<file path="config.mk">
export PLATFORM = asap7
export DESIGN_NAME = mtimer
export DESIGN_NICKNAME = d
export VERILOG_FILES = /design/src/rtl/mtimer_pkg.sv /design/src/rtl/mtimer_prescaler.sv /design/src/rtl/mtimer.sv
export SDC_FILE = /design/constraint.sdc
export NUM_CORES = 1
export LEC_CHECK = 0
export BUFFER_PORTS_ARGS = -buffer_cell BUFx3_ASAP7_75t_R
export CAP_MARGIN = 20
export CORE_MARGIN = 1.2
export CORE_UTILIZATION = 35
export CORNER = BC
export CTS_CLUSTER_DIAMETER = 50
export CTS_CLUSTER_SIZE = 8
export DETAILED_ROUTE_END_ITERATION = 8
export PLACE_DENSITY = 0.58
export SLEW_MARGIN = 5
export SYNTH_ARGS = -nofsm -noshare
export SYNTH_HDL_FRONTEND = slang
export SYNTH_HIERARCHICAL = 1
export SYNTH_MINIMUM_KEEP_SIZE = 0
export SYNTH_SLANG_ARGS = --single-unit
</file>
<file path="constraint.sdc">
# times in ps, capacitances in fF
create_clock -name clk -period 910 [get_ports clk]
set_input_delay 136.5 -clock clk [delete_from_list [all_inputs] [get_ports clk]]
set_output_delay 136.5 -clock clk [all_outputs]
set_load 5 [all_outputs]
</file>
<file path="src/rtl/mtimer_pkg.sv">
// Shared register map and reset constants for the mtimer machine-timer peripheral.
// Used by mtimer, the bus decoder and the firmware header generator.
package mtimer_pkg;

    localparam logic [2:0] MTIMER_OFF_MTIME_LO    = 3'd0;
    localparam logic [2:0] MTIMER_OFF_MTIME_HI    = 3'd1;
    localparam logic [2:0] MTIMER_OFF_MTIMECMP_LO = 3'd2;
    localparam logic [2:0] MTIMER_OFF_MTIMECMP_HI = 3'd3;
    localparam logic [2:0] MTIMER_OFF_PRESCALE    = 3'd4;

    // All-ones compare value keeps the interrupt quiet out of reset.
    localparam logic [63:0] MTIMER_CMP_RESET = 64'hFFFF_FFFF_FFFF_FFFF;

    function automatic logic is_mtime_off(input logic [2:0] off);
        return (off == MTIMER_OFF_MTIME_LO) || (off == MTIMER_OFF_MTIME_HI);
    endfunction

endpackage

</file>
<file path="src/rtl/mtimer_prescaler.sv">
// Tick divider for mtimer: issues one tick every divisor+1 cycles.
// Only instantiated when MTIMER_PRESCALER_EN is defined.
module mtimer_prescaler (
    input  logic       clk,
    input  logic       resetb,
    input  logic       reload,
    input  logic [7:0] divisor,
    output logic       tick
);

    logic [7:0] r_count;

    assign tick = (r_count == divisor);

    // NOTE: resetb is synchronous, so it is tested inside the clocked branch, not in the sensitivity list.
    always_ff @(posedge clk) begin
        if (!resetb) begin
            r_count <= 8'd0;
        end else if (reload || tick) begin
            r_count <= 8'd0;
        end else begin
            r_count <= r_count + 8'd1;
        end
    end

endmodule

</file>
<file path="src/rtl/mtimer.sv">
// RISC-V machine timer: 64-bit mtime, mtimecmp, registered level irq_mtimecmp.
// Optional tick prescaler enabled by defining MTIMER_PRESCALER_EN.
module mtimer
    import mtimer_pkg::*;
#(
    parameter logic [63:0] CMP_RESET = MTIMER_CMP_RESET
) (
    input  logic        clk,
    input  logic        resetb,
    input  logic        sel,
    input  logic        we,
    input  logic [2:0]  addr,
    input  logic [31:0] wdata,
    output logic [31:0] rdata,
    output logic        irq_mtimecmp
);

    logic [63:0] r_mtime;
    logic [63:0] r_mtimecmp;
    logic [31:0] r_hi_shadow;
    logic [31:0] r_rdata;
    logic        r_irq;

    logic        w_wr;
    logic        w_rd;
    logic        w_wr_mtime;
    logic        w_tick;
    logic [7:0]  w_prescale;
    logic [63:0] w_mtime_next;
    logic [31:0] w_rd_mux;

    assign w_wr       = sel && we;
    assign w_rd       = sel && !we;
    assign w_wr_mtime = w_wr && is_mtime_off(addr);

`ifdef MTIMER_PRESCALER_EN
    logic [7:0] r_prescale;

    always_ff @(posedge clk) begin
        if (!resetb) begin
            r_prescale <= 8'd0;
        end else if (w_wr && addr == MTIMER_OFF_PRESCALE) begin
            r_prescale <= wdata[7:0];
        end
    end

    assign w_prescale = r_prescale;

    mtimer_prescaler u_prescaler (
        .clk     (clk),
        .resetb  (resetb),
        .reload  (w_wr_mtime || (w_wr && addr == MTIMER_OFF_PRESCALE)),
        .divisor (r_prescale),
        .tick    (w_tick)
    );
`else
    assign w_prescale = 8'd0;
    assign w_tick     = 1'b1;
`endif

    // A bus write to either mtime half wins over the tick; the other half holds (no carry).
    always_comb begin
        // NOTE: default first so every path assigns the variable and no latch is inferred.
        w_mtime_next = r_mtime;
        if (w_wr && addr == MTIMER_OFF_MTIME_LO) begin
            w_mtime_next[31:0] = wdata;
        end else if (w_wr && addr == MTIMER_OFF_MTIME_HI) begin
            w_mtime_next[63:32] = wdata;
        end else if (w_tick) begin
            w_mtime_next = r_mtime + 64'd1;
        end
    end

    always_comb begin
        w_rd_mux = 32'd0;
        case (addr)
            MTIMER_OFF_MTIME_LO:    w_rd_mux = r_mtime[31:0];
            MTIMER_OFF_MTIME_HI:    w_rd_mux = r_hi_shadow;
            MTIMER_OFF_MTIMECMP_LO: w_rd_mux = r_mtimecmp[31:0];
            MTIMER_OFF_MTIMECMP_HI: w_rd_mux = r_mtimecmp[63:32];
            MTIMER_OFF_PRESCALE:    w_rd_mux = {24'd0, w_prescale};
            default:                w_rd_mux = 32'd0;
        endcase
    end

    // NOTE: sequential state uses non-blocking assignments so every flop samples pre-edge values.
    always_ff @(posedge clk) begin
        if (!resetb) begin
            r_mtime     <= 64'd0;
            r_mtimecmp  <= CMP_RESET;
            r_hi_shadow <= 32'd0;
            r_rdata     <= 32'd0;
            r_irq       <= 1'b0;
        end else begin
            r_mtime <= w_mtime_next;
            r_irq   <= (r_mtime >= r_mtimecmp);
            if (w_wr && addr == MTIMER_OFF_MTIMECMP_LO) begin
                r_mtimecmp[31:0] <= wdata;
            end
            if (w_wr && addr == MTIMER_OFF_MTIMECMP_HI) begin
                r_mtimecmp[63:32] <= wdata;
            end
            if (w_rd) begin
                r_rdata <= w_rd_mux;
                if (addr == MTIMER_OFF_MTIME_LO) begin
                    r_hi_shadow <= r_mtime[63:32];
                end
            end
        end
    end

    assign rdata        = r_rdata;
    assign irq_mtimecmp = r_irq;

endmodule

</file>
==> flow_summary.html, run 1 <==
<table>
<tr><th>Metric</th><th>Value</th></tr>
<tr><th colspan="2">Place</th></tr>
<tr><td>Port-buffer cells</td><td>71</td></tr>
<tr><td>Last weighted congestion value of the routability-driven placer</td><td>0.5670</td></tr>
<tr><td>Dpl hpwl</td><td>3305 um</td></tr>
<tr><td>Total instance count after detailed placement</td><td>1596</td></tr>
<tr><td>Minimum setup slack after placement</td><td>445.1 ps</td></tr>
<tr><td>Placed Instance Area</td><td>179.5 um2</td></tr>
<tr><th colspan="2">Clock network</th></tr>
<tr><td>Clock tree sinks</td><td>193</td></tr>
<tr><td>Total clock buffers created by CTS</td><td>17</td></tr>
<tr><td>Number of instances resized during post-cts repair</td><td>0</td></tr>
<tr><td>Number of hold-repair buffers added at the cts stage</td><td>0</td></tr>
<tr><td>Maximum buffer depth of the clock tree</td><td>2</td></tr>
<tr><td>CTS tree</td><td>done</td></tr>
<tr><td>Post-CTS clock slew at the launch and capture registers of the worst setup and hold paths</td><td>12 ps</td></tr>
<tr><td>Setup Buffers After CTS</td><td>0</td></tr>
<tr><td>Library cell used as clock root buffer</td><td>BUFx8</td></tr>
<tr><td>Level count of the clock H-tree</td><td>4</td></tr>
<tr><td>Source-to-sink clock delay at the later pin of the worst-skew pair</td><td>68 ps</td></tr>
<tr><th colspan="2">Yosys</th></tr>
<tr><td>Count of state elements after synthesis</td><td>193</td></tr>
<tr><td>Proportion of netlist area held by the largest area contributor</td><td>0.3181</td></tr>
<tr><td>Syn nets</td><td>1518</td></tr>
<tr><td>Number of warnings reported in the yosys synthesis log</td><td>32</td></tr>
<tr><td>Netlist cell types</td><td>37</td></tr>
<tr><td>Synthesized netlist cell count</td><td>1479</td></tr>
<tr><td>Share of synthesized flip-flops with an asynchronous set or reset</td><td>0</td></tr>
<tr><td>Cell taking the most area after synthesis</td><td>DFFHQNx1</td></tr>
<tr><td>Ranking of synthesized cells by area</td><td>DFFHQNx1 32%, AO21x1 9.5%, OA211x2 7.8%</td></tr>
<tr><td>Sequential area share after synthesis</td><td>0.3181</td></tr>
<tr><td>Dominant register cell in the synthesized netlist</td><td>DFFHQNx1</td></tr>
<tr><td>Synthesized area per cell</td><td>0.1196 um2</td></tr>
<tr><td>Synth Cell Area</td><td>176.9 um2</td></tr>
<tr><th colspan="2">Global routing</th></tr>
<tr><td>Largest net degree at the start of global routing</td><td>73</td></tr>
<tr><td>GR Layer Usage M3</td><td>0.1842</td></tr>
<tr><td>Overall routing resource usage</td><td>0.09798</td></tr>
<tr><td>Global-route wire length before repair</td><td>7439 um</td></tr>
<tr><td>Via count of the first global-routing pass</td><td>12230</td></tr>
<tr><td>Layer with the highest usage after global routing</td><td>M2</td></tr>
<tr><td>Global routing usage on M4</td><td>0.02954</td></tr>
<tr><td>GRT overflow</td><td>0</td></tr>
<tr><td>M2 Resource Use GR</td><td>0.2457</td></tr>
<tr><th colspan="2">Timing</th></tr>
<tr><td>Max-slew violation count</td><td>0</td></tr>
<tr><td># setup viols final</td><td>0</td></tr>
<tr><td>Post-route clock skew</td><td>11.20 ps</td></tr>
<tr><td>Final-layout setup total negative slack</td><td>0 ps</td></tr>
<tr><td>Final period utilization</td><td>0.4628</td></tr>
<tr><td>Minimum setup slack in the final design</td><td>488.9 ps</td></tr>
<tr><td>Post-layout minimum cycle time</td><td>421.1 ps</td></tr>
<tr><td>RSZ-0062 raised after global routing</td><td>no</td></tr>
<tr><td>Highest attainable clock frequency</td><td>2375 MHz</td></tr>
<tr><td>Least-Margin Pin Slew</td><td>226.6 ps</td></tr>
<tr><td>Hold Fails Final Rpt</td><td>0</td></tr>
<tr><td>Max-Slew Margin vs Limit</td><td>0.2919</td></tr>
<tr><th colspan="2">Die</th></tr>
<tr><td>Total Die Area</td><td>619.2 um2</td></tr>
<tr><td>DIE HEIGHT</td><td>24.88 um</td></tr>
<tr><td>Placeable core area</td><td>496.2 um2</td></tr>
<tr><td>Die extent in x</td><td>24.88 um</td></tr>
<tr><td>Row count</td><td>82</td></tr>
<tr><td>Number of placed I/O pins</td><td>72</td></tr>
<tr><td>Starting utilization of the core area</td><td>0.3566</td></tr>
<tr><th colspan="2">Routing</th></tr>
<tr><td>DRC</td><td>0</td></tr>
<tr><td>Routed WL</td><td>5110 um</td></tr>
<tr><td>Remaining antenna violation count after routing</td><td>0</td></tr>
<tr><td>Per-cell via count in the routed design</td><td>8.911</td></tr>
<tr><td>Number of iterations in the first detailed-routing pass</td><td>6</td></tr>
<tr><td>Violation count after the first detailed-routing iteration</td><td>314</td></tr>
<tr><td>Routed wire length per instance</td><td>3.139 um</td></tr>
<tr><td>Total vias in the final route</td><td>14510</td></tr>
<tr><th colspan="2">Power and ir drop</th></tr>
<tr><td>Worst IR drop on VDD</td><td>1555 uV</td></tr>
<tr><td>Static leakage power</td><td>127.4 nW</td></tr>
<tr><td>Total power per unit cell area</td><td>4431 nW/um2</td></tr>
<tr><th colspan="2">Layout</th></tr>
<tr><td>Layout Area Growth over Synthesis</td><td>6.295%</td></tr>
<tr><td>Inserted Diodes</td><td>0</td></tr>
<tr><td>Final design instance area without fill</td><td>188.1 um2</td></tr>
<tr><td>Layout net count</td><td>1490</td></tr>
<tr><td>Most frequent cells in the layout</td><td>193 x AO21x1, 193 x DFFHQNx1, 158 x INVx1</td></tr>
<tr><td>Share of post-route cells with drive strength above 1</td><td>0.3354</td></tr>
<tr><td>Post-layout instance count excluding filler cells</td><td>1628</td></tr>
<tr><th colspan="2">Worst setup path</th></tr>
<tr><td>Data arrival time of the worst path</td><td>476 ps</td></tr>
<tr><td>Endpoint class of the critical path</td><td>flip-flop</td></tr>
<tr><td>CP startpoint kind</td><td>primary input</td></tr>
<tr><td>WP data required</td><td>965 ps</td></tr>
<tr><td>Maximum fanout along the worst path</td><td>34</td></tr>
<tr><td>WS Path Type</td><td>in2reg</td></tr>
<tr><th colspan="2">Hold path</th></tr>
<tr><td>Hold Path Class</td><td>reg2reg</td></tr>
<tr><th colspan="2">Job</th></tr>
<tr><td>Max Cap Viol</td><td>0</td></tr>
<tr><th colspan="2">Status</th></tr>
<tr><td>Status</td><td>complete, no violations</td></tr>
</table>
state kept, by name (all words and copies together) (netlist names):
| register | cells |
|---|---|
| r_mtime | 64 |
| r_mtimecmp | 64 |
| r_hi_shadow | 32 |
| rdata | 32 |
| irq_mtimecmp | 1 |
synth_stat cells (3+ instances only):
library cell and number:
OAI21x1 15, AND2x2 58, INVx1 159, BUFx2 122, AO32x1 3, OA22x2 37
MAJx2 17, OR5x1 13, OAI22x1 36, AND5x1 3, AO22x1 30, AND3x1 18
OA211x2 119, OA21x2 51, DFFHQNx1 193, AND4x1 12, OR3x1 117, NOR2x1 24
AO21x1 193, BUFx3 4, AOI21x1 15, AOI211x1 3, AO221x1 8, AOI22x1 13
XNOR2x2 28, OR4x1 25, OR2x2 55, NAND2x1 96
cells by family (layout without fill, tap and decap cells):
group | count (synthesis) | in the layout | synth area share
AND/OR/NAND/NOR | 422 | 422 | 0.2147
buffers and inverters | 288 | 273 | 0.09344
adder cells (fa/ha/maj) | 17 | 17 | 0.01261
XOR/XNOR | 30 | 30 | 0.02719
AO/OA/AOI/OAI | 529 | 529 | 0.3340
flip-flops | 193 | 193 | 0.3181
cell type report:
cell class / instances / area (um2)
Clock buffer: 27 / 7.815
Clock inverter: 5 / 0.7290
Multi-Input combinational cell: 998 / 104.3
Tap cell: 164 / 4.782
Sequential cell: 193 / 56.28
Inverter: 159 / 6.969
Fill cell: 2437 / 308.1
Timing Repair Buffer: 82 / 7.232
through the flow:
| stage | total power [mW] | hold slack, ps | util |
|---|---|---|---|
| floorplan | 0.4231 | 47.67 | - |
| global placement | 0.4452 | 49.22 | 0.3619 |
| detailed placement | 0.4453 | 50.16 | 0.3619 |
| CTS | 0.8344 | 50.36 | 0.3791 |
| global route | 0.8488 | 51.70 | 0.3791 |
| finish | 0.8335 | 50.41 | 0.3791 |
path summary, 6_finish.rpt:
path	from	to	slack (ps)	depth (start not counted)
max	we	r_mtimecmp[29]	489	7
min	r_mtime[50]	r_mtime[50]	50	2
max reg2reg	r_mtime[7]	r_mtime[63]	522	8
min reg2reg	r_mtime[50]	r_mtime[50]	50	2
report_power, final:
group	leakage [nW]	switching [mW]	total (mW)	internal (mW)
clock network	8.25	0.146	0.398	0.252
logic	90.1	0.0531	0.0951	0.0420
registers	29.1	0.00904	0.341	0.332
critical path: stages:
cell and delay, ps:
BUFx3 13, NAND2x1 44, BUFx3 45, OR4x2 79, BUFx3 45, OR2x2 34, AO21x1 16
layer usage:
layer	vias to the layer above	part of all wire	wire, um
M7	-	0	0
M6	0	0	0
M5	0	0.018	91
M4	92	0.11	551
M3	1049	0.46	2334
M2	8183	0.42	2132
M1	5183	-	-
Note: power is estimated with default switching activity, not from simulation.
==> run 2, diff against run 1 <==
--- a/config.mk
+++ b/config.mk
@@ -13,7 +13,7 @@
 export CTS_CLUSTER_DIAMETER = 50
 export CTS_CLUSTER_SIZE = 8
 export DETAILED_ROUTE_END_ITERATION = 8
-export PLACE_DENSITY = 0.58
+export PLACE_DENSITY = 0.6
 export SLEW_MARGIN = 5
 export SYNTH_ARGS = -nofsm -noshare
 export SYNTH_HDL_FRONTEND = slang
==> constraint.sdc (replaced) <==
# times in ps, capacitances in fF
create_clock -name clk -period 350 [get_ports clk]
set_input_delay 52.5 -clock clk [delete_from_list [all_inputs] [get_ports clk]]
set_output_delay 52.5 -clock clk [all_outputs]
set_load 5 [all_outputs]
==> run 2 against run 1 <==
Critical path depth is 1 higher. Final area rose by 1.4%. Setup slack lost 450 ps. Sequential cell count is the same. First-iteration DRC count rose by 9.9%. Clock power up 140%. Total power up 150%. Global-route usage is 0.12 points lower. Final cell count is 2.5% higher. Routed wire length shrank 1.7%. Largest cell class unchanged. Clock-buffer cell count decreased by 3. Critical endpoint is now r_mtime[63]. Sequential power grew to 2.6 times the previous value.
==> flow_summary.html, run 2 (synthesis gave the netlist of run 1 again) <==
<table>
<tr><th>Metric</th><th>Value</th></tr>
<tr><th colspan="2">Layout</th></tr>
<tr><td>Inserted Diodes</td><td>0 (unchanged)</td></tr>
<tr><td>Fraction of the core area covered by cells at the end of the flow</td><td>0.3845 (+0.005466)</td></tr>
<tr><td>Most frequent cells in the layout</td><td>193 x AO21x1, 193 x DFFHQNx1, 158 x INVx1</td></tr>
<tr><td>Layout net count</td><td>1530 (+2.7%)</td></tr>
<tr><td>Share of post-route cells with drive strength above 1</td><td>0.3531 (+0.01768)</td></tr>
<tr><td>Registers with the most flip-flops</td><td>r_mtime: 64 flops, r_mtimecmp: 64 flops</td></tr>
<tr><td>Layout Area Growth over Synthesis</td><td>7.828%</td></tr>
<tr><td>Final design instance area without fill</td><td>190.8 um2 (+1.4%)</td></tr>
<tr><td>Post-layout instance count excluding filler cells</td><td>1668 (+2.5%)</td></tr>
<tr><th colspan="2">Place</th></tr>
<tr><td>Port-buffer cells</td><td>71 (unchanged)</td></tr>
<tr><td>Placed Instance Area</td><td>183.3 um2 (+2.1%)</td></tr>
<tr><td>Dpl hpwl</td><td>3546 um (+7.3%)</td></tr>
<tr><td>Total instance count after detailed placement</td><td>1636 (+2.5%)</td></tr>
<tr><td>Minimum setup slack after placement</td><td>41.15 ps (-404.0 ps)</td></tr>
<tr><td>Last weighted congestion value of the routability-driven placer</td><td>0.5925 (+4.5%)</td></tr>
<tr><th colspan="2">Clock network</th></tr>
<tr><td>Post-CTS clock slew at the launch and capture registers of the worst setup and hold paths</td><td>13 ps (about the same)</td></tr>
<tr><td>CTS tree</td><td>done</td></tr>
<tr><td>Setup Buffers After CTS</td><td>0 (unchanged)</td></tr>
<tr><td>Number of hold-repair buffers added at the cts stage</td><td>0 (unchanged)</td></tr>
<tr><td>Library cell used as clock root buffer</td><td>BUFx8</td></tr>
<tr><td>Total clock buffers created by CTS</td><td>17 (unchanged)</td></tr>
<tr><td>Number of instances resized during post-cts repair</td><td>0 (unchanged)</td></tr>
<tr><td>Clock tree sinks</td><td>193 (unchanged)</td></tr>
<tr><td>Source-to-sink clock delay at the later pin of the worst-skew pair</td><td>64 ps (-4 ps)</td></tr>
<tr><td>Level count of the clock H-tree</td><td>4 (unchanged)</td></tr>
<tr><td>Maximum buffer depth of the clock tree</td><td>2 (unchanged)</td></tr>
<tr><th colspan="2">Power and ir drop</th></tr>
<tr><td>Worst IR drop on VDD</td><td>4070 uV (+160%)</td></tr>
<tr><td>Total power per unit cell area</td><td>10900 nW/um2 (+150%)</td></tr>
<tr><td>Static leakage power</td><td>131.8 nW (+3.4%)</td></tr>
<tr><td>Post-layout power</td><td>2.080 mW (+150%)</td></tr>
<tr><th colspan="2">Timing</th></tr>
<tr><td>Least-Margin Pin Slew</td><td>145.1 ps (-81.48 ps)</td></tr>
<tr><td>Max-Slew Margin vs Limit</td><td>0.5465 (+0.2546)</td></tr>
<tr><td>Fin Hold WS</td><td>18.54 ps (-31.86 ps)</td></tr>
<tr><td>Highest attainable clock frequency</td><td>3225 MHz</td></tr>
<tr><td>Final period utilization</td><td>0.8859</td></tr>
<tr><td>Post-route clock skew</td><td>6.161 ps (-5.039 ps)</td></tr>
<tr><td>Max-slew violation count</td><td>0 (unchanged)</td></tr>
<tr><td>Final-layout setup total negative slack</td><td>0 ps (unchanged)</td></tr>
<tr><td>Minimum setup slack in the final design</td><td>39.94 ps (-448.9 ps)</td></tr>
<tr><td>RSZ-0062 raised after global routing</td><td>no</td></tr>
<tr><td>Hold Fails Final Rpt</td><td>0 (unchanged)</td></tr>
<tr><td>Post-layout minimum cycle time</td><td>310.1 ps</td></tr>
<tr><td># setup viols final</td><td>0 (unchanged)</td></tr>
<tr><th colspan="2">Worst setup path</th></tr>
<tr><td>Crit path launch</td><td>r_mtime[0]</td></tr>
<tr><td>Flop2flop setup slack</td><td>40 ps (-482 ps)</td></tr>
<tr><td>Endpoint of the most critical register-to-register path</td><td>r_mtime[63]</td></tr>
<tr><td>Reg-to-reg startpoint</td><td>r_mtime[0]</td></tr>
<tr><td>CP startpoint kind</td><td>flip-flop</td></tr>
<tr><td>Endpoint class of the critical path</td><td>flip-flop</td></tr>
<tr><td>Maximum fanout along the worst path</td><td>6 (-82%)</td></tr>
<tr><td>Depth of the most critical reg-to-reg path</td><td>8 (unchanged)</td></tr>
<tr><td>WS Path Type</td><td>reg2reg</td></tr>
<tr><td>WP data required</td><td>408 ps (-557 ps)</td></tr>
<tr><td>Data arrival time of the worst path</td><td>368 ps (-108 ps)</td></tr>
<tr><th colspan="2">Routing</th></tr>
<tr><td>Routed wire length per instance</td><td>3.011 um (-4.1%)</td></tr>
<tr><td>Violation count after the first detailed-routing iteration</td><td>345 (+9.9%)</td></tr>
<tr><td>Routed WL</td><td>5022 um (-1.7%)</td></tr>
<tr><td>Number of iterations in the first detailed-routing pass</td><td>4 (-2)</td></tr>
<tr><td>Per-cell via count in the routed design</td><td>8.617 (-3.3%)</td></tr>
<tr><td>Total vias in the final route</td><td>14370 (-0.92%)</td></tr>
<tr><td>DRC</td><td>0 (unchanged)</td></tr>
<tr><td>Remaining antenna violation count after routing</td><td>0 (unchanged)</td></tr>
<tr><th colspan="2">Die</th></tr>
<tr><td>Placeable core area</td><td>496.2 um2 (unchanged)</td></tr>
<tr><td>Row count</td><td>82 (unchanged)</td></tr>
<tr><td>Number of placed I/O pins</td><td>72 (unchanged)</td></tr>
<tr><td>Starting utilization of the core area</td><td>0.3566 (unchanged)</td></tr>
<tr><td>DIE HEIGHT</td><td>24.88 um (unchanged)</td></tr>
<tr><td>Die extent in x</td><td>24.88 um (unchanged)</td></tr>
<tr><td>Total Die Area</td><td>619.2 um2 (unchanged)</td></tr>
<tr><th colspan="2">Status</th></tr>
<tr><td>Status</td><td>complete, no violations</td></tr>
<tr><th colspan="2">Global routing</th></tr>
<tr><td>Global-route wire length before repair</td><td>7375 um (-0.86%)</td></tr>
<tr><td>Via count of the first global-routing pass</td><td>12360 (+1.0%)</td></tr>
<tr><td>GRT overflow</td><td>0 (unchanged)</td></tr>
<tr><td>Largest net degree at the start of global routing</td><td>63 (-14%)</td></tr>
<tr><td>Overall routing resource usage</td><td>0.09680 (-0.001182)</td></tr>
<tr><th colspan="2">Hold path</th></tr>
<tr><td>End point of the worst hold path</td><td>r_mtime[62]</td></tr>
<tr><td>Hold Crit Depth</td><td>4 (+2)</td></tr>
<tr><td>Hold Path Class</td><td>in2reg</td></tr>
<tr><td>Worst hold path startpoint</td><td>wdata[30]</td></tr>
<tr><th colspan="2">Job</th></tr>
<tr><td>Max Cap Viol</td><td>0 (unchanged)</td></tr>
</table>
-- run 2: worst max path at each step --
| stage | endpoint | slack, ps | cells past startpoint |
|---|---|---|---|
| 2_1_floorplan | r_mtime[63] | 39 | 9 |
| 3_3_place_gp | r_mtime[63] | 45 | 8 |
| 3_5_place_dp | r_mtime[63] | 41 | 8 |
| 4_1_cts | r_mtime[57] | 47 | 9 |
| 5_1_grt | r_mtime[63] | 37 | 8 |
| 6_report | r_mtime[63] | 40 | 8 |
-- run 2: report_power, final --
part           switching (mW)  total, mW  internal (mW)
combinational           0.142      0.253          0.111
clock                   0.378      0.944          0.566
sequential             0.0209      0.883          0.862
total                   0.541       2.08           1.54
-- run 2: area by class of cell --
class                           instances  area (um2)
Clock inverter                          8      0.7727
Inverter                              159       6.969
Multi-Input combinational cell        998       104.3
Sequential cell                       193       56.28
Clock buffer                           24       6.751
Tap cell                              164       4.782
Fill cell                            2441       305.4
Timing Repair Buffer                  122       10.96
-- run 2: worst max-delay path, cell delays in order (launching register included) --
cell and delay [ps]:
DFFHQNx1 49, OR5x1 40, OR5x1 39, OR3x1 25, OR4x1 39, OR5x1 47, OR4x1 29, OA21x2 13
OA211x2 22
-- run 2: routing by layer --
metal | share of wire | global-route usage | routed length (um) | vias to the layer above
M2 | 0.41 | 0.2383 | 2045 | 8050
M1 | - | - | - | 5263
M3 | 0.46 | 0.1840 | 2329 | 972
M4 | 0.11 | 0.02910 | 543 | 88
M6 | 0 | 0 | 0 | 0
M7 | 0 | 0 | 0 | -
M5 | 0.021 | 0.02112 | 104 | 0
==> run 3, diff against run 2 <==
--- a/config.mk
+++ b/config.mk
@@ -5,6 +5,7 @@
 export SDC_FILE = /design/constraint.sdc
 export NUM_CORES = 1
 export LEC_CHECK = 0
+export ABC_AREA = 1
 export BUFFER_PORTS_ARGS = -buffer_cell BUFx3_ASAP7_75t_R
 export CAP_MARGIN = 20
 export CORE_MARGIN = 1.2
@@ -13,7 +14,7 @@
 export CTS_CLUSTER_DIAMETER = 50
 export CTS_CLUSTER_SIZE = 8
 export DETAILED_ROUTE_END_ITERATION = 8
-export PLACE_DENSITY = 0.6
+export PLACE_DENSITY = 0.59
 export SLEW_MARGIN = 5
 export SYNTH_ARGS = -nofsm -noshare
 export SYNTH_HDL_FRONTEND = slang
==> run 3 against run 2 <==
Final cell count is 5.6% higher. Clock-buffer cell count stayed put. Via count is 3.1% lower. Sequential power is 1% higher. Synthesized cell count is 6.2% higher. Hold slack worse by 13 ps. Clock skew is 3.6 ps higher. Setup slack better by 62 ps. Critical path type unchanged. Critical endpoint is now r_mtime[50]. Largest cell class unchanged. Highest routed layer unchanged.
==> flow_summary.html, run 3 <==
<table>
<tr><th>Metric</th><th>Value</th></tr>
<tr><th colspan="2">Global routing</th></tr>
<tr><td>Overall routing resource usage</td><td>0.08904 (-0.007765)</td></tr>
<tr><td>Global routing usage on M4</td><td>0.01697 (-0.01213)</td></tr>
<tr><td>Global-route wire length before repair</td><td>7146 um (-3.1%)</td></tr>
<tr><td>GRT overflow</td><td>0 (unchanged)</td></tr>
<tr><td>Via count of the first global-routing pass</td><td>12530 (+1.4%)</td></tr>
<tr><td>GR Layer Usage M3</td><td>0.1828 (-0.001231)</td></tr>
<tr><td>M2 Resource Use GR</td><td>0.2110 (-0.02731)</td></tr>
<tr><td>Largest net degree at the start of global routing</td><td>69 (+9.5%)</td></tr>
<tr><td>Layer with the highest usage after global routing</td><td>M2</td></tr>
<tr><th colspan="2">Worst setup path</th></tr>
<tr><td>WS Path Type</td><td>reg2reg</td></tr>
<tr><td>WP data required</td><td>397 ps (-11 ps)</td></tr>
<tr><td>Endpoint class of the critical path</td><td>flip-flop</td></tr>
<tr><td>Buffers &amp; Inverters on Critical Path</td><td>0 (unchanged)</td></tr>
<tr><td>Ordered cell list for the critical path</td><td>NOR2x2 &gt; NAND3x1 &gt; NOR2x1 &gt; NAND2x2 &gt; NOR2x2 &gt; NAND2x1 &gt; XOR2x1 &gt; OAI21x1 &gt; AOI21x1</td></tr>
<tr><td>Maximum fanout along the worst path</td><td>6 (unchanged)</td></tr>
<tr><td>Top delay family on crit path</td><td>simple AND/OR/NAND/NOR gates</td></tr>
<tr><td>Reg-to-reg startpoint</td><td>r_mtime[5]</td></tr>
<tr><td>Depth of the most critical reg-to-reg path</td><td>9 (+1)</td></tr>
<tr><td>Data arrival time of the worst path</td><td>295 ps (-73 ps)</td></tr>
<tr><td>CP startpoint kind</td><td>flip-flop</td></tr>
<tr><td>CP max-delay cell</td><td>DFFHQNx1</td></tr>
<tr><td>Flop2flop setup slack</td><td>102 ps (+62 ps)</td></tr>
<tr><td>Endpoint of the most critical register-to-register path</td><td>r_mtime[50]</td></tr>
<tr><td>Max stage delay on crit path</td><td>62 ps (+13 ps)</td></tr>
<tr><td>Most Frequent Cell on Critical Path</td><td>NOR2x2</td></tr>
<tr><th colspan="2">Layout</th></tr>
<tr><td>Share of post-route cells with drive strength above 1</td><td>0.2825 (-0.07057)</td></tr>
<tr><td>Registers with the most flip-flops</td><td>r_mtime: 64 flops, r_mtimecmp: 64 flops</td></tr>
<tr><td>Inserted Diodes</td><td>0 (unchanged)</td></tr>
<tr><td>Sequential cell area</td><td>56.28 um2 (unchanged)</td></tr>
<tr><td>Layout Area Growth over Synthesis</td><td>7.480%</td></tr>
<tr><td>Most frequent cells in the layout</td><td>227 x INVx1, 193 x AO21x1, 193 x DFFHQNx1</td></tr>
<tr><td>Post-layout instance count excluding filler cells</td><td>1761 (+5.6%)</td></tr>
<tr><td>Multi-input gate area in the final layout</td><td>110.3 um2 (+5.8%)</td></tr>
<tr><td>Filler Cell Count</td><td>2579 (+5.7%)</td></tr>
<tr><td>Leading cell type in the layout, fill and taps excluded</td><td>INVx1</td></tr>
<tr><td>Layout net count</td><td>1619 (+5.8%)</td></tr>
<tr><th colspan="2">Yosys</th></tr>
<tr><td>Number of warnings reported in the yosys synthesis log</td><td>32 (unchanged)</td></tr>
<tr><td>Cell taking the most area after synthesis</td><td>DFFHQNx1</td></tr>
<tr><td>Share of synthesized flip-flops with an asynchronous set or reset</td><td>0 (unchanged)</td></tr>
<tr><td>Ranking of synthesized cells by area</td><td>DFFHQNx1 30%, AO21x1 9.1%, NAND2x1 7.5%</td></tr>
<tr><td>Syn nets</td><td>1609 (+6.0%)</td></tr>
<tr><td>Synth Cell Area</td><td>185.4 um2 (+4.8%)</td></tr>
<tr><td>Count of state elements after synthesis</td><td>193 (unchanged)</td></tr>
<tr><td>Synthesized area per cell</td><td>0.1181 um2 (-1.3%)</td></tr>
<tr><td>Netlist cell types</td><td>41 (+11%)</td></tr>
<tr><td>Dominant register cell in the synthesized netlist</td><td>DFFHQNx1</td></tr>
<tr><td>Sequential area share after synthesis</td><td>0.3036 (-0.01444)</td></tr>
<tr><td>Synthesized netlist cell count</td><td>1570 (+6.2%)</td></tr>
<tr><td>Library cell with the highest instance count after synthesis</td><td>INVx1</td></tr>
<tr><td>Proportion of netlist area held by the largest area contributor</td><td>0.3036 (-0.01444)</td></tr>
<tr><td>Synth top cells by count</td><td>228 x INVx1, 193 x AO21x1, 193 x DFFHQNx1, 158 x NAND2x1, 132 x OA21x2</td></tr>
<tr><th colspan="2">Timing</th></tr>
<tr><td>Least-Margin Pin Slew</td><td>140.9 ps (-4.201 ps)</td></tr>
<tr><td># setup viols final</td><td>0 (unchanged)</td></tr>
<tr><td>Final period utilization</td><td>0.7084 (-0.1775)</td></tr>
<tr><td>Minimum setup slack in the final design</td><td>102.1 ps (+62.14 ps)</td></tr>
<tr><td>Post-route clock skew</td><td>9.782 ps (+3.620 ps)</td></tr>
<tr><td>RSZ-0062 raised after global routing</td><td>no</td></tr>
<tr><td>Post-layout minimum cycle time</td><td>247.9 ps (-62.14 ps)</td></tr>
<tr><td>Max-slew violation count</td><td>0 (unchanged)</td></tr>
<tr><td>Final-layout setup total negative slack</td><td>0 ps (unchanged)</td></tr>
<tr><td>Highest attainable clock frequency</td><td>4034 MHz (+25%)</td></tr>
<tr><td>Max-Slew Margin vs Limit</td><td>0.5596 (+0.01313)</td></tr>
<tr><td>Hold Fails Final Rpt</td><td>0 (unchanged)</td></tr>
<tr><th colspan="2">Die</th></tr>
<tr><td>Die extent in x</td><td>25.41 um (+2.1%)</td></tr>
<tr><td>Number of placed I/O pins</td><td>72 (unchanged)</td></tr>
<tr><td>Placeable core area</td><td>520.5 um2 (+4.9%)</td></tr>
<tr><td>DIE HEIGHT</td><td>25.41 um (+2.1%)</td></tr>
<tr><td>Total Die Area</td><td>645.8 um2 (+4.3%)</td></tr>
<tr><td>Starting utilization of the core area</td><td>0.3561 (-0.0005197)</td></tr>
<tr><td>Row count</td><td>84 (+2.4%)</td></tr>
<tr><th colspan="2">Routing</th></tr>
<tr><td>M2 routed wirelength after detailed routing</td><td>1974 um (-3.5%)</td></tr>
<tr><td>DRC</td><td>0 (unchanged)</td></tr>
<tr><td>M4 wirelength from detailed routing</td><td>333 um (-39%)</td></tr>
<tr><td>Routed wire length per instance</td><td>2.702 um (-10%)</td></tr>
<tr><td>Routed WL</td><td>4758 um (-5.3%)</td></tr>
<tr><td>Number of iterations in the first detailed-routing pass</td><td>4 (unchanged)</td></tr>
<tr><td>Wire length on M3</td><td>2363 um (+1.5%)</td></tr>
<tr><td>Per-cell via count in the routed design</td><td>7.910 (-8.2%)</td></tr>
<tr><td>Violation count after the first detailed-routing iteration</td><td>305 (-12%)</td></tr>
<tr><td>Total vias in the final route</td><td>13930 (-3.1%)</td></tr>
<tr><td>Remaining antenna violation count after routing</td><td>0 (unchanged)</td></tr>
<tr><th colspan="2">Power and ir drop</th></tr>
<tr><td>Relative contribution of sequential cells to total power</td><td>0.409 (-0.016)</td></tr>
<tr><td>Static leakage power</td><td>128.6 nW (-2.4%)</td></tr>
<tr><td>Worst IR drop on VDD</td><td>3935 uV (-3.3%)</td></tr>
<tr><td>Clk network pwr share</td><td>0.473 (+0.019)</td></tr>
<tr><td>Switching power summed over all nets</td><td>0.5590 mW (+3.4%)</td></tr>
<tr><td>Total power per unit cell area</td><td>10960 nW/um2 (+0.54%)</td></tr>
<tr><td>Logic pwr share</td><td>0.118 (-0.004)</td></tr>
<tr><td>Cell internal pwr</td><td>1.625 mW (+5.5%)</td></tr>
<tr><td>Switching part of the total</td><td>0.2560 (-0.003854)</td></tr>
<tr><th colspan="2">Place</th></tr>
<tr><td>Port-buffer cells</td><td>71 (unchanged)</td></tr>
<tr><td>Dpl hpwl</td><td>3343 um (-5.7%)</td></tr>
<tr><td>Last weighted congestion value of the routability-driven placer</td><td>0.5716 (-3.5%)</td></tr>
<tr><td>Minimum setup slack after placement</td><td>97.13 ps (+55.98 ps)</td></tr>
<tr><td>Total instance count after detailed placement</td><td>1729 (+5.7%)</td></tr>
<tr><th colspan="2">Clock network</th></tr>
<tr><td>Maximum buffer depth of the clock tree</td><td>2 (unchanged)</td></tr>
<tr><td>Number of hold-repair buffers added at the cts stage</td><td>0 (unchanged)</td></tr>
<tr><td>Level count of the clock H-tree</td><td>4 (unchanged)</td></tr>
<tr><td>Library cell used as clock root buffer</td><td>BUFx8</td></tr>
<tr><td>Number of instances resized during post-cts repair</td><td>0 (unchanged)</td></tr>
<tr><td>Clock tree sinks</td><td>193 (unchanged)</td></tr>
<tr><td>Total clock buffers created by CTS</td><td>17 (unchanged)</td></tr>
<tr><td>CTS tree</td><td>done</td></tr>
<tr><td>Post-CTS clock slew at the launch and capture registers of the worst setup and hold paths</td><td>12 ps (about the same)</td></tr>
<tr><td>Source-to-sink clock delay at the later pin of the worst-skew pair</td><td>67 ps (+3 ps)</td></tr>
<tr><td>Setup Buffers After CTS</td><td>0 (unchanged)</td></tr>
<tr><th colspan="2">Job</th></tr>
<tr><td>Max Cap Viol</td><td>0 (unchanged)</td></tr>
<tr><th colspan="2">Hold path</th></tr>
<tr><td>End point of the worst hold path</td><td>r_mtime[62]</td></tr>
<tr><td>Hold Path Class</td><td>in2reg</td></tr>
<tr><td>Hold Crit Depth</td><td>3 (-1)</td></tr>
<tr><td>Worst hold path startpoint</td><td>wdata[30]</td></tr>
<tr><th colspan="2">Status</th></tr>
<tr><td>Status</td><td>complete, no violations</td></tr>
</table>
-- run 3: cell count changes in the layout (fill, tap and decap cells not counted), sizes merged, moves of 70 or more --
| cell | change |
|---|---|
| OA21 | +81 |
| OA211 | -75 |
| NOR2 | +76 |
| NAND2 | +70 |
| INV | +72 |
| OR3 | -115 |
-- run 3: how the worst max path moves through the flow --
stage | to | cells after the start | start | slack [ps]
after floorplan | r_mtime[45] | 8 | r_mtime[0] | 133
after global placement | r_mtime[15] | 8 | sel | 98
after detailed placement | r_mtime[15] | 8 | sel | 97
after CTS | r_mtime[45] | 8 | r_mtime[0] | 105
after global routing | r_mtime[50] | 9 | r_mtime[5] | 91
final | r_mtime[50] | 9 | r_mtime[5] | 102
-- run 3: kinds of logic after synthesis --
group | share of synthesized area
xor gates and xnor gates | 0.03815
and+or+nand+nor | 0.2160
buffers and inverters | 0.1014
AOI/OAI and AO/OA | 0.3253
DFF | 0.3036
adders and majority gates | 0.01557
-- run 3: power groups by stage --
stage	combinational (mW)	sequential, mW	clock (mW)
final	0.258	0.894	1.03
after global routing	0.269	0.895	1.07
after floorplan	0.207	0.913	0
after CTS	0.257	0.894	1.04
after global placement	0.256	0.920	0
after detailed placement	0.256	0.920	0
-- run 3: area by class of cell --
cell class | count | share of cell area
clock inverters | 8 | 0.006513
repair buffers | 96 | 0.04362
well taps | 168 | 0.02459
inverters | 233 | 0.05160
multi-input cells | 1039 | 0.5539
flip-flops and latches | 193 | 0.2825
clock buffers | 24 | 0.03732
-- run 3: worst min-delay path, stage by stage --
cell     delay [ps]
BUFx3            12
AOI21x1           9
AOI21x1           8
-- run 3: per-layer routing --
layer | share of wire | vias to the layer above
M4 | 0.070 | 82
M3 | 0.50 | 659
M6 | 0 | 0
M2 | 0.41 | 7907
M5 | 0.018 | 0
M7 | 0 | -
M1 | - | 5282
-- run 3: metrics by stage --
step | total power, mW | instance area, um2 | utilization | hold WS [ps]
2_1_floorplan | 1.120 | 185.4 | - | 44.59
3_3_place_gp | 1.176 | 190.5 | 0.3660 | 48.07
3_5_place_dp | 1.177 | 190.5 | 0.3660 | 47.81
4_1_cts | 2.192 | 199.2 | 0.3827 | 1.269
5_1_grt | 2.229 | 199.2 | 0.3827 | 1.925
6_report | 2.184 | 199.2 | 0.3827 | 5.587
